==> config.mk <==
export PLATFORM = ihp-sg13g2
export DESIGN_NAME = mem_stream_reader
export DESIGN_NICKNAME = d
export VERILOG_FILES = /design/src/rtl/mem_stream_reader.sv
export SDC_FILE = /design/constraint.sdc
export NUM_CORES = 1
export LEC_CHECK = 0
export ABC_AREA = 0
export BUFFER_PORTS_ARGS = -buffer_cell sg13g2_buf_2
export CAP_MARGIN = 5
export CORE_ASPECT_RATIO = 1.2
export CORE_MARGIN = 20
export CORE_UTILIZATION = 51
export CTS_BUF_LIST = sg13g2_buf_16
export DETAILED_ROUTE_END_ITERATION = 8
export PLACE_DENSITY_LB_ADDON = 0.1
export SLEW_MARGIN = 5
export SYNTH_ARGS = -nofsm -noshare
export SYNTH_HDL_FRONTEND = slang
export SYNTH_SLANG_ARGS = --single-unit
==> constraint.sdc <==
create_clock -name clock -period 1 [get_ports clock]
set_input_delay 0.2 -clock clock [delete_from_list [all_inputs] [get_ports clock]]
set_output_delay 0.2 -clock clock [all_outputs]
set_load 0.01 [all_outputs]
==> src/rtl/mem_stream_reader.sv <==
// mem_stream_reader: walks a wrapping address range two words per cycle and streams packed beats over valid/ready.
module mem_stream_reader #(
  parameter int ADDR_SIZE = 4,
  parameter int BYTE_SIZE = 8
) (
  input  logic                   clock,
  input  logic                   reset_n,
  input  logic                   start,
  input  logic [ADDR_SIZE-1:0]   base,
  input  logic [ADDR_SIZE:0]     count,
  output logic                   busy,
  output logic                   done,
  output logic [ADDR_SIZE-1:0]   raddr1,
  input  logic [BYTE_SIZE-1:0]   rdata1,
  output logic [ADDR_SIZE-1:0]   raddr2,
  input  logic [BYTE_SIZE-1:0]   rdata2,
  output logic                   out_valid,
  input  logic                   out_ready,
  output logic [2*BYTE_SIZE-1:0] out_data,
  output logic [1:0]             out_mask,
  output logic                   out_last
);
  typedef enum logic [1:0] {IDLE, RUN, DRAIN, FIN} state_t;
  localparam logic [ADDR_SIZE:0] ONE = 1;
  localparam logic [ADDR_SIZE:0] TWO = 2;
  state_t               state;
  logic [ADDR_SIZE-1:0] ptr;
  logic [ADDR_SIZE:0]   rem;
  logic                 two;
  logic                 last;
  assign raddr1 = ptr;
  assign raddr2 = ptr + ADDR_SIZE'(1);
  assign two    = rem >= TWO;
  assign last   = rem <= TWO;
  always_ff @(posedge clock or negedge reset_n)
    if (!reset_n) begin
      state     <= IDLE;
      ptr       <= '0;
      rem       <= '0;
      busy      <= 1'b0;
      done      <= 1'b0;
      out_valid <= 1'b0;
      out_data  <= '0;
      out_mask  <= '0;
      out_last  <= 1'b0;
    end else begin
      done <= 1'b0;
      case (state)
        IDLE: if (start) begin
          ptr   <= base;
          rem   <= count;
          busy  <= 1'b1;
          done  <= count == '0;
          state <= count != '0 ? RUN : FIN;
        end
        RUN: if (!out_valid || out_ready) begin
          out_valid <= 1'b1;
          out_data  <= {two ? rdata2 : '0, rdata1};
          out_mask  <= two ? 2'b11 : 2'b01;
          out_last  <= last;
          ptr       <= ptr + ADDR_SIZE'(2);
          rem       <= rem - (two ? TWO : ONE);
          if (last) state <= DRAIN;
        end
        DRAIN: if (out_valid && out_ready) begin
          out_valid <= 1'b0;
          done      <= 1'b1;
          state     <= FIN;
        end
        FIN: begin
          busy  <= 1'b0;
          state <= IDLE;
        end
      endcase
    end
endmodule
Word-level counts from Yosys, hierarchy flattened --
Index checks and enable logic that the tools add are counted.
Operators by class: add/sub/neg operators 3, $lt $le $gt $ge 2, eq/ne operators 7, muxes and demuxes 23, reductions and logical operators 14
Operator list (count):
- $mux 2 | 7
- $mux 5 | 2
- $pmux 5 s2 | 1
- $mux 4 | 2
- $mux 8 | 1
- $ne 2x2->1 const B | 4
- $pmux 2 s4 | 1
- $pmux 4 s2 | 1
- $pmux 1 s2 | 3
- $reduce_and 3->1 | 2
- $reduce_bool 2->1 | 3
- $ge 5x2->1 const B | 1
- $le 5x2->1 const B | 1
- $logic_not 5->1 | 1
- $mux 1 | 5
- $reduce_bool 5->1 | 1
- $sub 5x2->5 | 1
- $add 4x1->4 const B | 1
- $add 4x2->4 const B | 1
- $eq 2x2->1 const B | 2
- $reduce_and 2->1 | 2
- $reduce_and 4->1 | 1
- $eq 2x1->1 const B | 1
- $logic_not 2->1 | 1
- 3 further kinds | 3
Storage, ports and cells: register bits after elaboration 33, output and inout port bits 30

Logic depth before layout (Yosys ltp) --
Gate-level depths: netlist of the first run.
depth after elaboration 5, gate-level depth with buffers 7, gate-level depth less buffers 4

Worst setup path before layout of the first run --
No wires, ideal clock.
path kind register to register, from register state[0], to register out_mask[1], setup time 120 ps, arrival 748 ps, setup slack 131 ps, cell stages (with the launch flop) 8, buffers on the path 3, path through dfrbpq_1 > buf_8 > nor2b_2 > nand2_2 > buf_4 > buf_8 > nand2_1 > nand2_1
On the way: word-level cells in the longest chain between the ends 2
Ends and longest elaborated chain:
- start: declaration | RTL line 26 | state_t state;
- start signal: assignment | RTL line 54 | state <= count != '0 ? RUN : FIN;
- $eq 2x1->1 | RTL line 48 | case (state)
- $reduce_and 2->1 (no line)
- end signal: assignment | RTL line 59 | out_mask <= two ? 2'b11 : 2'b01;
- end: declaration | RTL line 20 | output logic [1:0] out_mask,
Every way passes these cells. A chain may end at the register's enable or synchronous reset.

Worst setup path after layout of the first run --
from register ptr[1] (netlist: raddr1[1]), to output port raddr2[3]
On the way: word-level cells in the longest chain between the ends 1
Ends and longest elaborated chain:
- start: declaration | RTL line 27 | logic [ADDR_SIZE-1:0] ptr;
- start signal: assignment | RTL line 50 | ptr <= base;
- start signal: assignment | RTL line 61 | ptr <= ptr + ADDR_SIZE'(2);
- $add 4x1->4 | RTL line 32 | assign raddr2 = ptr + ADDR_SIZE'(1);
- end: declaration | RTL line 15 | output logic [ADDR_SIZE-1:0] raddr2,
Every way passes these cells.

==> reports/results.txt, run 1 <==
Biggest area contributors in the synthesized netlist = dfrbpq_1, o21ai_1, mux2_1
Most frequent cells in the layout = buf_2, dfrbpq_1, o21ai_1, inv_1, nand2_1
Number of vias after detailed routing = 1434
Leading cell type in the layout, fill and taps excluded = buf_2
Final cycle utilization of the critical path = 0.938
Die Span Y = 123 µm
Mean cell area of the mapped netlist = 17.7 µm²
Count of final max-slew check failures = 0
Critical Setup Path Class = register to primary output
Share of final-layout standard cells stronger than drive strength 1 = 0.297
Buffer type at the clock tree root = buf_16
Count of cell instances traversed by the critical path = 3
Final Hold Fails = 0
Register-to-Register Setup Slack = 0.08 ns
Cell depth of the worst min-delay path = 3
Global Route Metal2 Usage = 0.177
Remaining max-slew budget at the tightest pin = 0.912
Synthesized area = 2900 µm²
H-Tree Depth = 3
Layer carrying the most global-route usage = Metal2
Number of vias per cell = 5.60
Hold bufs inserted after CTS = 0
Post-detailed-routing wire length = 6070 µm
Floorplan row count = 21
Sequential cell area in the final layout = 1620 µm²
Final Wtd Congestion = 0.558
R2R cell count = 5
Number of max-cap violations = 0
Crit path time final = 0.938 ns
Gr usage total = 0.0644
Count of antenna diodes in the layout = 0
Wire length per cell = 23.7 µm
CTS tree = built
Global routing Metal4 resource utilization = 0
Sum of internal, switching and leakage power = 0.00700 W
Transition time at the pin with the least slew margin = 0.221 ns
Initial Utilization = 0.532
Worst EP required = 0.80 ns
Count of pins on the block boundary = 59
Clock tree sinks = 33
Final setup vio count = 0
DR iter-0 viols = 60
Cell type of the slowest stage on the worst timing path = dfrbpq_1
Post-synth top area cell = dfrbpq_1
Achievable frequency = 1070 MHz
Number of distinct library cells after synthesis = 26
Largest net degree at the start of global routing = 9
Startpoint kind of the worst setup timing path = register
Total instance count after detailed placement = 238
Post-Synthesis Cells = 164
Worst flop-to-flop path startpoint = state[0]
Post-synthesis net count = 193
Status = finished clean
Cell chain of the critical path = nand3_1, xnor2_1, buf_2
Data arrival, critical path = 0.74 ns
Max IR drop VDD = 12900 µV
Maximum cell stage delay along the critical path = 0.26 ns
Fill count = 239
Estimated wirelength of the detail-placed design = 4700 µm
Clock latency reported for the late side of the worst-skew pair = 0.16 ns
End of the worst register-to-register path = out_data[14]
Cell area after placement = 3530 µm²
Area share of the leading cell type in the synthesized netlist = 0.558
Overflow left after global routing = 0
Die X-Extent = 109 µm
Share of the yosys chip area belonging to registers = 0.558
Port bufs = 58
Number of global-route vias before repair = 1419
DRC Markers = 0
Number of tap cells inserted = 0
TritonCTS Buffers = 9
Clock skew after layout = 0.00320 ns
Detailed-routing iteration count for the pre-antenna-repair pass = 4
Final ANT Viol Nets = 0
Number of buffers on the longest clock path = 2
Tightest hold margin = 0.214 ns
Full die area = 13300 µm²
Power per cell area = 1750 nW/µm²
Core area = 5450 µm²
Total of flip-flops plus latches after synthesis = 33
Unrepaired setup endpoints after global routing = yes
Wire length of the first global-routing pass = 9400 µm
Max-fanout violation count = 0
Launch point of the worst hold path = rdata2[3]
Buf/Inv on CP = 1
Worst min path class = input port to register
Multi-input logic area = 1080 µm²
Number of antenna violations at the first check in global routing = 0
Metal3 usage in global routing = 0.0915
Total of warnings raised by yosys = 1
Final Non-Filler Cells = 256
Layout net count = 280
Relative area change from synthesis to final layout = 37.8%
P_leak = 127 nW
Clock slew seen by the registers of the worst setup and hold paths = 0.02 ns
Worst path top cell family by delay = flip-flops
Largest fanout on the critical path = 8
Endpoint class of the critical path = primary output
Worst min-delay path endpoint = out_data[11]
Cell area after layout = 3990 µm²
==> layer usage <==
layer / share of wire / wire length (µm)
Metal3: 0.41 / 2500
Metal5: 0 / 0
Metal4: 0.026 / 159
Metal2: 0.56 / 3410
==> layout make-up <==
class                      count  share of cell area
clock buffer                   9               0.102
inverter                      15              0.0205
clock inverter                 7             0.00955
timing repair buffer          84               0.193
sequential                    33               0.405
multi-input combinational    108               0.270
==> stage by stage <==
stage          utilization   TNS [ns]  setup WS (ns)
2_1_floorplan            -          0          0.131
3_3_place_gp         0.648          0         0.0448
3_5_place_dp         0.648  -0.000176      -0.000176
4_1_cts              0.730          0         0.0106
5_1_grt              0.733   -0.00125       -0.00125
6_report             0.733          0         0.0616
==> worst reg2reg max path, delay by kind of cell (launching register included) <==
kind / cells / stage delay [ns]
DFF: 1 / 0.21
AOI/OAI and AO/OA: 1 / 0.09
buffers and inverters: 1 / 0.10
and+or+nand+nor: 3 / 0.40
==> logic make-up after synthesis <==
logic type,Yosys count,synth area share
buffers and inverters,23,0.0708
AO/OA/AOI/OAI,35,0.113
XOR/XNOR,3,0.0150
flip-flops,33,0.558
AND/OR/NAND/NOR,60,0.180
multiplexers,10,0.0626
==> synth_stat cells <==
| cell type | instances |
|---|---|
| a21o_1 | 1 |
| a21oi_1 | 7 |
| a22oi_1 | 4 |
| and2_1 | 4 |
| and3_1 | 1 |
| buf_2 | 2 |
| buf_4 | 4 |
| buf_8 | 2 |
| dfrbpq_1 | 33 |
| inv_1 | 15 |
| mux2_1 | 10 |
| nand2_1 | 22 |
| nand2_2 | 1 |
| nand2b_1 | 4 |
| nand3_1 | 5 |
| nand3b_1 | 3 |
| nand4_1 | 2 |
| nor2_1 | 5 |
| nor2b_1 | 3 |
| nor2b_2 | 1 |
| nor3_1 | 4 |
| nor4_1 | 2 |
| o21ai_1 | 23 |
| or2_1 | 3 |
| xnor2_1 | 2 |
| xor2_1 | 1 |
==> worst max-delay path by stage <==
stage | from | end | slack, ns
after floorplan | state[0] | out_mask[1] | 0.13
after global placement | out_ready | rem[0] | 0.04
after detailed placement | out_ready | raddr1[3] | -0.0002
after CTS | state[0] | raddr1[3] | 0.01
after global routing | state[1] | raddr1[3] | -0.001
final | raddr1[1] | raddr2[3] | 0.06
==> registers in the layout (all words and copies together) (netlist names) <==
name and flops:
out_data 16, rem 5, raddr1 4, out_mask 2, state 2, busy 1
done 1, out_last 1, out_valid 1
==> report_power, final <==
group | internal [W] | switching, W
logic | 0.00112 | 0.00114
clock network | 0.00133 | 0.000475
registers | 0.00264 | 0.000288
total | 0.00509 | 0.00191
==> what timing repair did <==
action / 4_1_cts / 5_1_grt
resized for setup: 0 / 1
setup endpoints to repair: 0 / 17
setup buffers: 0 / 2
Note: power is estimated with default switching activity, not from simulation.
==> inputs of run 2 (changes only) <==
--- a/config.mk
+++ b/config.mk
@@ -13,7 +13,9 @@
 export CORE_UTILIZATION = 51
 export CTS_BUF_LIST = sg13g2_buf_16
 export DETAILED_ROUTE_END_ITERATION = 8
+export GPL_TIMING_DRIVEN = 0
 export PLACE_DENSITY_LB_ADDON = 0.1
+export REMOVE_ABC_BUFFERS = 1
 export SLEW_MARGIN = 5
 export SYNTH_ARGS = -nofsm -noshare
 export SYNTH_HDL_FRONTEND = slang
==> reports/results.txt, run 2 (synthesis results as in run 1) <==
Die X-Extent = 109 µm (unchanged)
Clock tree sinks = 33 (unchanged)
Number of vias per cell = 5.63 (was 5.60)
Achievable frequency = 1020 MHz (was 1070 MHz)
Register name with the most flops = out_data (unchanged)
P_leak = 121 nW (was 127 nW)
Count of pins on the block boundary = 59 (unchanged)
CTS tree = built (unchanged)
Final Hold Fails = 0 (unchanged)
Worst min path class = input port to register (unchanged)
Initial Utilization = 0.532 (unchanged)
Largest fanout on the critical path = 8 (unchanged)
Launch point of the worst hold path = rdata2[2] (was rdata2[3])
Max IR drop VDD = 14500 µV (was 12900 µV)
DR iter-0 viols = 65 (was 60)
Core area = 5450 µm² (unchanged)
H-Tree Depth = 3 (unchanged)
TritonCTS Buffers = 9 (unchanged)
Number of max-cap violations = 0 (unchanged)
Final cycle utilization of the critical path = 0.983 (was 0.938)
Startpoint kind of the worst setup timing path = register (unchanged)
Wire length of the first global-routing pass = 9310 µm (was 9400 µm)
Number of vias after detailed routing = 1448 (was 1434)
Worst EP required = 1.02 ns (was 0.80 ns)
Final setup vio count = 0 (unchanged)
Data arrival, critical path = 1.01 ns (was 0.74 ns)
Critical Setup Path Class = register to register (was register to primary output)
Crit path time final = 0.983 ns (was 0.938 ns)
Worst flop-to-flop path startpoint = state[0] (unchanged)
Register-to-Register Setup Slack = 0.02 ns (was 0.08 ns)
Hold bufs inserted after CTS = 0 (unchanged)
Final Non-Filler Cells = 257 (was 256)
Count of antenna diodes in the layout = 0 (unchanged)
Estimated wirelength of the detail-placed design = 4710 µm (was 4700 µm)
Final ANT Viol Nets = 0 (unchanged)
Number of antenna violations at the first check in global routing = 0 (unchanged)
DRC Markers = 0 (unchanged)
Start point of the critical path = state[0] (was raddr1[1])
Port bufs = 58 (unchanged)
Number of global-route vias before repair = 1418 (was 1419)
Sum of internal, switching and leakage power = 0.00726 W (was 0.00700 W)
Gr usage total = 0.0645 (was 0.0644)
Share of final-layout standard cells stronger than drive strength 1 = 0.339 (was 0.297)
Buffer type at the clock tree root = buf_16 (unchanged)
Leading cell type in the layout, fill and taps excluded = buf_2 (unchanged)
Count of final max-slew check failures = 0 (unchanged)
Clock skew after layout = 0.00323 ns (was 0.00320 ns)
Most frequent cells in the layout = buf_2, dfrbpq_1, o21ai_1, nand2_1, inv_1 (was buf_2, dfrbpq_1, o21ai_1, inv_1, nand2_1)
Total instance count after detailed placement = 230 (was 238)
Relative area change from synthesis to final layout = 41.2% (was 37.8%)
Largest net degree at the start of global routing = 9 (unchanged)
Overflow left after global routing = 0 (unchanged)
Final standard cell utilization of the core = 0.751 (was 0.733)
Unrepaired setup endpoints after global routing = yes (unchanged)
Status = finished clean (unchanged)
Full die area = 13300 µm² (unchanged)
Remaining max-slew budget at the tightest pin = 0.910 (was 0.912)
Layout net count = 281 (was 280)
Max-fanout violation count = 0 (unchanged)
Number of flip-flops under the largest register name = 16 (unchanged)
Floorplan row count = 21 (unchanged)
Die Span Y = 123 µm (unchanged)
Endpoint class of the critical path = register (was primary output)
Clock latency reported for the late side of the worst-skew pair = 0.16 ns (about the same)
Fill count = 238 (was 239)
Final Wtd Congestion = 0.565 (was 0.558)
Post-detailed-routing wire length = 6340 µm (was 6070 µm)
Wire length per cell = 24.7 µm (was 23.7 µm)
Number of tap cells inserted = 0 (unchanged)
Power per cell area = 1770 nW/µm² (was 1750 nW/µm²)
Clock slew seen by the registers of the worst setup and hold paths = 0.02 ns (about the same)
Detailed-routing iteration count for the pre-antenna-repair pass = 4 (unchanged)
Number of buffers on the longest clock path = 2 (unchanged)
Transition time at the pin with the least slew margin = 0.225 ns (was 0.221 ns)
run 2: power by group:
| group | switching, W | internal, W | total (W) |
|---|---|---|---|
| clock network | 0.000486 | 0.00133 | 0.00181 |
| registers | 0.000308 | 0.00265 | 0.00295 |
| logic | 0.00120 | 0.00129 | 0.00249 |
| total | 0.00200 | 0.00526 | 0.00726 |
run 2: worst paths after layout:
path / end / cells after the start
setup reg to reg: out_data[12] / 7
max in group asynchronous: out_data[12] / 4
setup / recovery: out_data[12] / 7
hold / removal: out_data[10] / 3
min in group asynchronous: out_data[9] / 2
hold reg to reg: out_data[13] / 2
run 2: worst max-delay path, stage by stage, from the launching register on:
cell,delay (ns)
dfrbpq_2,0.19
buf_8,0.08
nor2b_2,0.11
nand2_2,0.07
buf_8,0.09
or2_1,0.13
buf_8,0.10
o21ai_1,0.09
run 2: what timing repair did:
action | in CTS | in global routing
setup buffers | 7 | 6
gates resized for setup | 16 | 15
hold endpoints to repair | 0 | 0
endpoints found under the setup margin | 27 | 24
pin swaps | 1 | 3
run 2: metrics by stage:
step	hold slack, ns	setup WS (ns)	area, µm²	setup TNS (ns)
floorplan	0.288	-0.117	2770	-1.29
global placement	0.271	-0.363	3300	-6.42
detailed placement	0.277	-0.518	3420	-8.80
CTS	0.210	0.00387	3950	0
global route	0.216	-0.0421	4090	-0.202
finish	0.216	0.0166	4090	0
run 2: final cells by class:
cell class	count	area (µm²)	area share
flip-flops and latches	33	1620	0.396
multi-input cells	108	1100	0.269
repair buffers	85	840	0.205
clock buffers	9	408	0.0998
inverters	15	83.5	0.0204
clock inverters	7	38.1	0.00931
run 2: layer usage:
metal	GRT usage	up-vias	wire length [µm]
Metal2	0.174	647	3530
Metal3	0.0944	34	2660
Metal4	0	0	152
Metal5	0	-	0
Metal1	-	767	-
==> inputs of run 3 (changes only) <==
--- a/config.mk
+++ b/config.mk
@@ -6,17 +6,17 @@
 export NUM_CORES = 1
 export LEC_CHECK = 0
 export ABC_AREA = 0
-export BUFFER_PORTS_ARGS = -buffer_cell sg13g2_buf_2
 export CAP_MARGIN = 5
 export CORE_ASPECT_RATIO = 1.2
 export CORE_MARGIN = 20
-export CORE_UTILIZATION = 51
+export CORE_UTILIZATION = 55
 export CTS_BUF_LIST = sg13g2_buf_16
 export DETAILED_ROUTE_END_ITERATION = 8
+export DONT_BUFFER_PORTS = 1
 export GPL_TIMING_DRIVEN = 0
 export PLACE_DENSITY_LB_ADDON = 0.1
 export REMOVE_ABC_BUFFERS = 1
-export SLEW_MARGIN = 5
+export SLEW_MARGIN = 0
 export SYNTH_ARGS = -nofsm -noshare
 export SYNTH_HDL_FRONTEND = slang
 export SYNTH_SLANG_ARGS = --single-unit
==> constraint.sdc (replaced) <==
create_clock -name clock -period 1.05 [get_ports clock]
set_input_delay 0.21 -clock clock [delete_from_list [all_inputs] [get_ports clock]]
set_output_delay 0.21 -clock clock [all_outputs]
set_load 0.01 [all_outputs]
==> reports/results.txt, run 3 (synthesis results as in run 1) <==
Transition time at the pin with the least slew margin = 0.281 ns (was 0.225 ns)
Most frequent cells in the layout = dfrbpq_1, o21ai_1, nand2_1, inv_1, buf_1 (was buf_2, dfrbpq_1, o21ai_1, nand2_1, inv_1)
Start point of the critical path = state[0] (unchanged)
Final Hold Fails = 0 (unchanged)
Worst EP required = 1.07 ns (was 1.02 ns)
Total instance count after detailed placement = 166 (was 230)
Relative area change from synthesis to final layout = 19.9% (was 41.2%)
TritonCTS Buffers = 9 (unchanged)
Most numerous cell on the critical path = buf_8 (unchanged)
Full die area = 12700 µm² (was 13300 µm²)
DRC Markers = 0 (unchanged)
Estimated wirelength of the detail-placed design = 4230 µm (was 4710 µm)
Remaining max-slew budget at the tightest pin = 0.888 (was 0.910)
Overflow left after global routing = 0 (unchanged)
Critical Setup Path Class = register to register (unchanged)
Clock slew seen by the registers of the worst setup and hold paths = 0.02 ns (about the same)
Clock latency reported for the late side of the worst-skew pair = 0.16 ns (about the same)
R2R cell count = 7 (unchanged)
Crit path time final = 0.996 ns (was 0.983 ns)
Worst min path class = input port to asynchronous set/reset pin (was input port to register)
Number of tap cells inserted = 0 (unchanged)
Port bufs = 0 (was 58)
Core area = 4970 µm² (was 5450 µm²)
Cell type of the slowest stage on the worst timing path = dfrbpq_2 (unchanged)
Endpoint class of the critical path = register (unchanged)
Largest net degree at the start of global routing = 34 (was 9)
DR iter-0 viols = 44 (was 65)
Length of routed wiring on Metal2 = 3180 µm (was 3530 µm)
Count of final max-slew check failures = 0 (unchanged)
Tightest hold margin = 0.152 ns (was 0.216 ns)
Floorplan row count = 20 (was 21)
Number of buffers on the longest clock path = 2 (unchanged)
Clock tree sinks = 33 (unchanged)
Startpoint kind of the worst setup timing path = register (unchanged)
Register-to-Register Setup Slack = 0.05 ns (was 0.02 ns)
Buf/Inv on CP = 3 (unchanged)
Cell chain of the critical path = buf_8, nor2b_2, nand2_2, buf_8, or2_1, buf_8, o21ai_1 (unchanged)
Count of antenna diodes in the layout = 0 (unchanged)
Die Span Y = 120 µm (was 123 µm)
Gr usage total = 0.0642 (was 0.0645)
Status = finished clean (unchanged)
Clock skew after layout = 0.00126 ns (was 0.00323 ns)
Final standard cell utilization of the core = 0.699 (was 0.751)
Unrepaired setup endpoints after global routing = yes (unchanged)
H-Tree Depth = 3 (unchanged)
Cell area after layout = 3470 µm² (was 4090 µm²)
Share of final-layout standard cells stronger than drive strength 1 = 0.124 (was 0.339)
Final Wtd Congestion = 0.523 (was 0.565)
Layout net count = 218 (was 281)
Initial Utilization = 0.583 (was 0.532)
Post-detailed-routing wire length = 5650 µm (was 6340 µm)
Final setup vio count = 0 (unchanged)
Wire length per cell = 29.1 µm (was 24.7 µm)
Worst path top cell family by delay = simple AND/OR/NAND/NOR gates (unchanged)
Number of flip-flops under the largest register name = 16 (unchanged)
End of the worst register-to-register path = out_data[13] (was out_data[12])
Die X-Extent = 106 µm (was 109 µm)
Number of global-route vias before repair = 1221 (was 1418)
Max-fanout violation count = 0 (unchanged)
Buffer type at the clock tree root = buf_16 (unchanged)
Final Non-Filler Cells = 194 (was 257)
Maximum cell stage delay along the critical path = 0.19 ns (about the same)
Register name with the most flops = out_data (unchanged)
Routed Metal3 length = 2440 µm (was 2660 µm)
Wire length of the first global-routing pass = 8520 µm (was 9310 µm)
Detailed-routing iteration count for the pre-antenna-repair pass = 4 (unchanged)
Final cycle utilization of the critical path = 0.949 (was 0.983)
Number of vias per cell = 6.23 (was 5.63)
Detailed-routed wire length on Metal4 = 20 µm (was 152 µm)
CTS tree = built (unchanged)
Count of pins on the block boundary = 59 (unchanged)
Achievable frequency = 1000 MHz (was 1020 MHz)
Final ANT Viol Nets = 0 (unchanged)
Number of vias after detailed routing = 1209 (was 1448)
Cell area after placement = 2850 µm² (was 3420 µm²)
Largest fanout on the critical path = 8 (unchanged)
Leading cell type in the layout, fill and taps excluded = dfrbpq_1 (was buf_2)
Worst flop-to-flop path startpoint = state[0] (unchanged)
Number of antenna violations at the first check in global routing = 0 (unchanged)
Data arrival, critical path = 1.02 ns (was 1.01 ns)
Number of max-cap violations = 0 (unchanged)
-- run 3: cell count changes in the layout (fill, tap and decap cells not counted) --
cell	change
nor4_1	+1
buf_2	-59
nor2_1	+1
buf_1	-4
buf_8	-3
nor4_2	-1
a21oi_1	+1
nand2b_2	-1
nand2b_1	+1
a21oi_2	-1
nor2_2	-1
buf_4	+3
-- run 3: final cells by class --
class	instances	area [µm²]
multi-input combinational	108	1080
inverter	15	83.5
timing repair buffer	22	249
clock inverter	7	38.1
clock buffer	9	408
sequential	33	1620
fill	219	1500
-- run 3: worst max path at each step --
stage / end / cells after the start
floorplan: out_data[10] / 4
finish: out_data[13] / 7
CTS: out_data[9] / 7
global placement: out_data[10] / 4
detailed placement: out_data[9] / 8
global route: out_data[10] / 7
-- run 3: what timing repair did --
action / in CTS / in global routing
setup buffers: 9 / 5
hold buffers: 0 / 0
resized for setup: 15 / 8
endpoints found under the setup margin: 25 / 12
pin swaps: 0 / 2
-- run 3: metal layers --
metal,global-route usage,part of all wire,up-vias
Metal1,-,-,630
Metal2,0.173,0.56,567
Metal3,0.0933,0.43,9
Metal4,0,0.0035,3
Metal5,0,0.0016,-
-- run 3: metrics by stage --
stage / setup TNS (ns) / setup slack, ns
floorplan: -0.606 / -0.0668
global placement: -5.17 / -0.320
detailed placement: -6.44 / -0.455
CTS: 0 / 0.00250
global route: -0.0179 / -0.0146
finish: 0 / 0.0537
Power of run 3 is left out: the tool's default activity adds up to more than one toggle a clock period on the data nets, which glitch-free logic cannot reach.
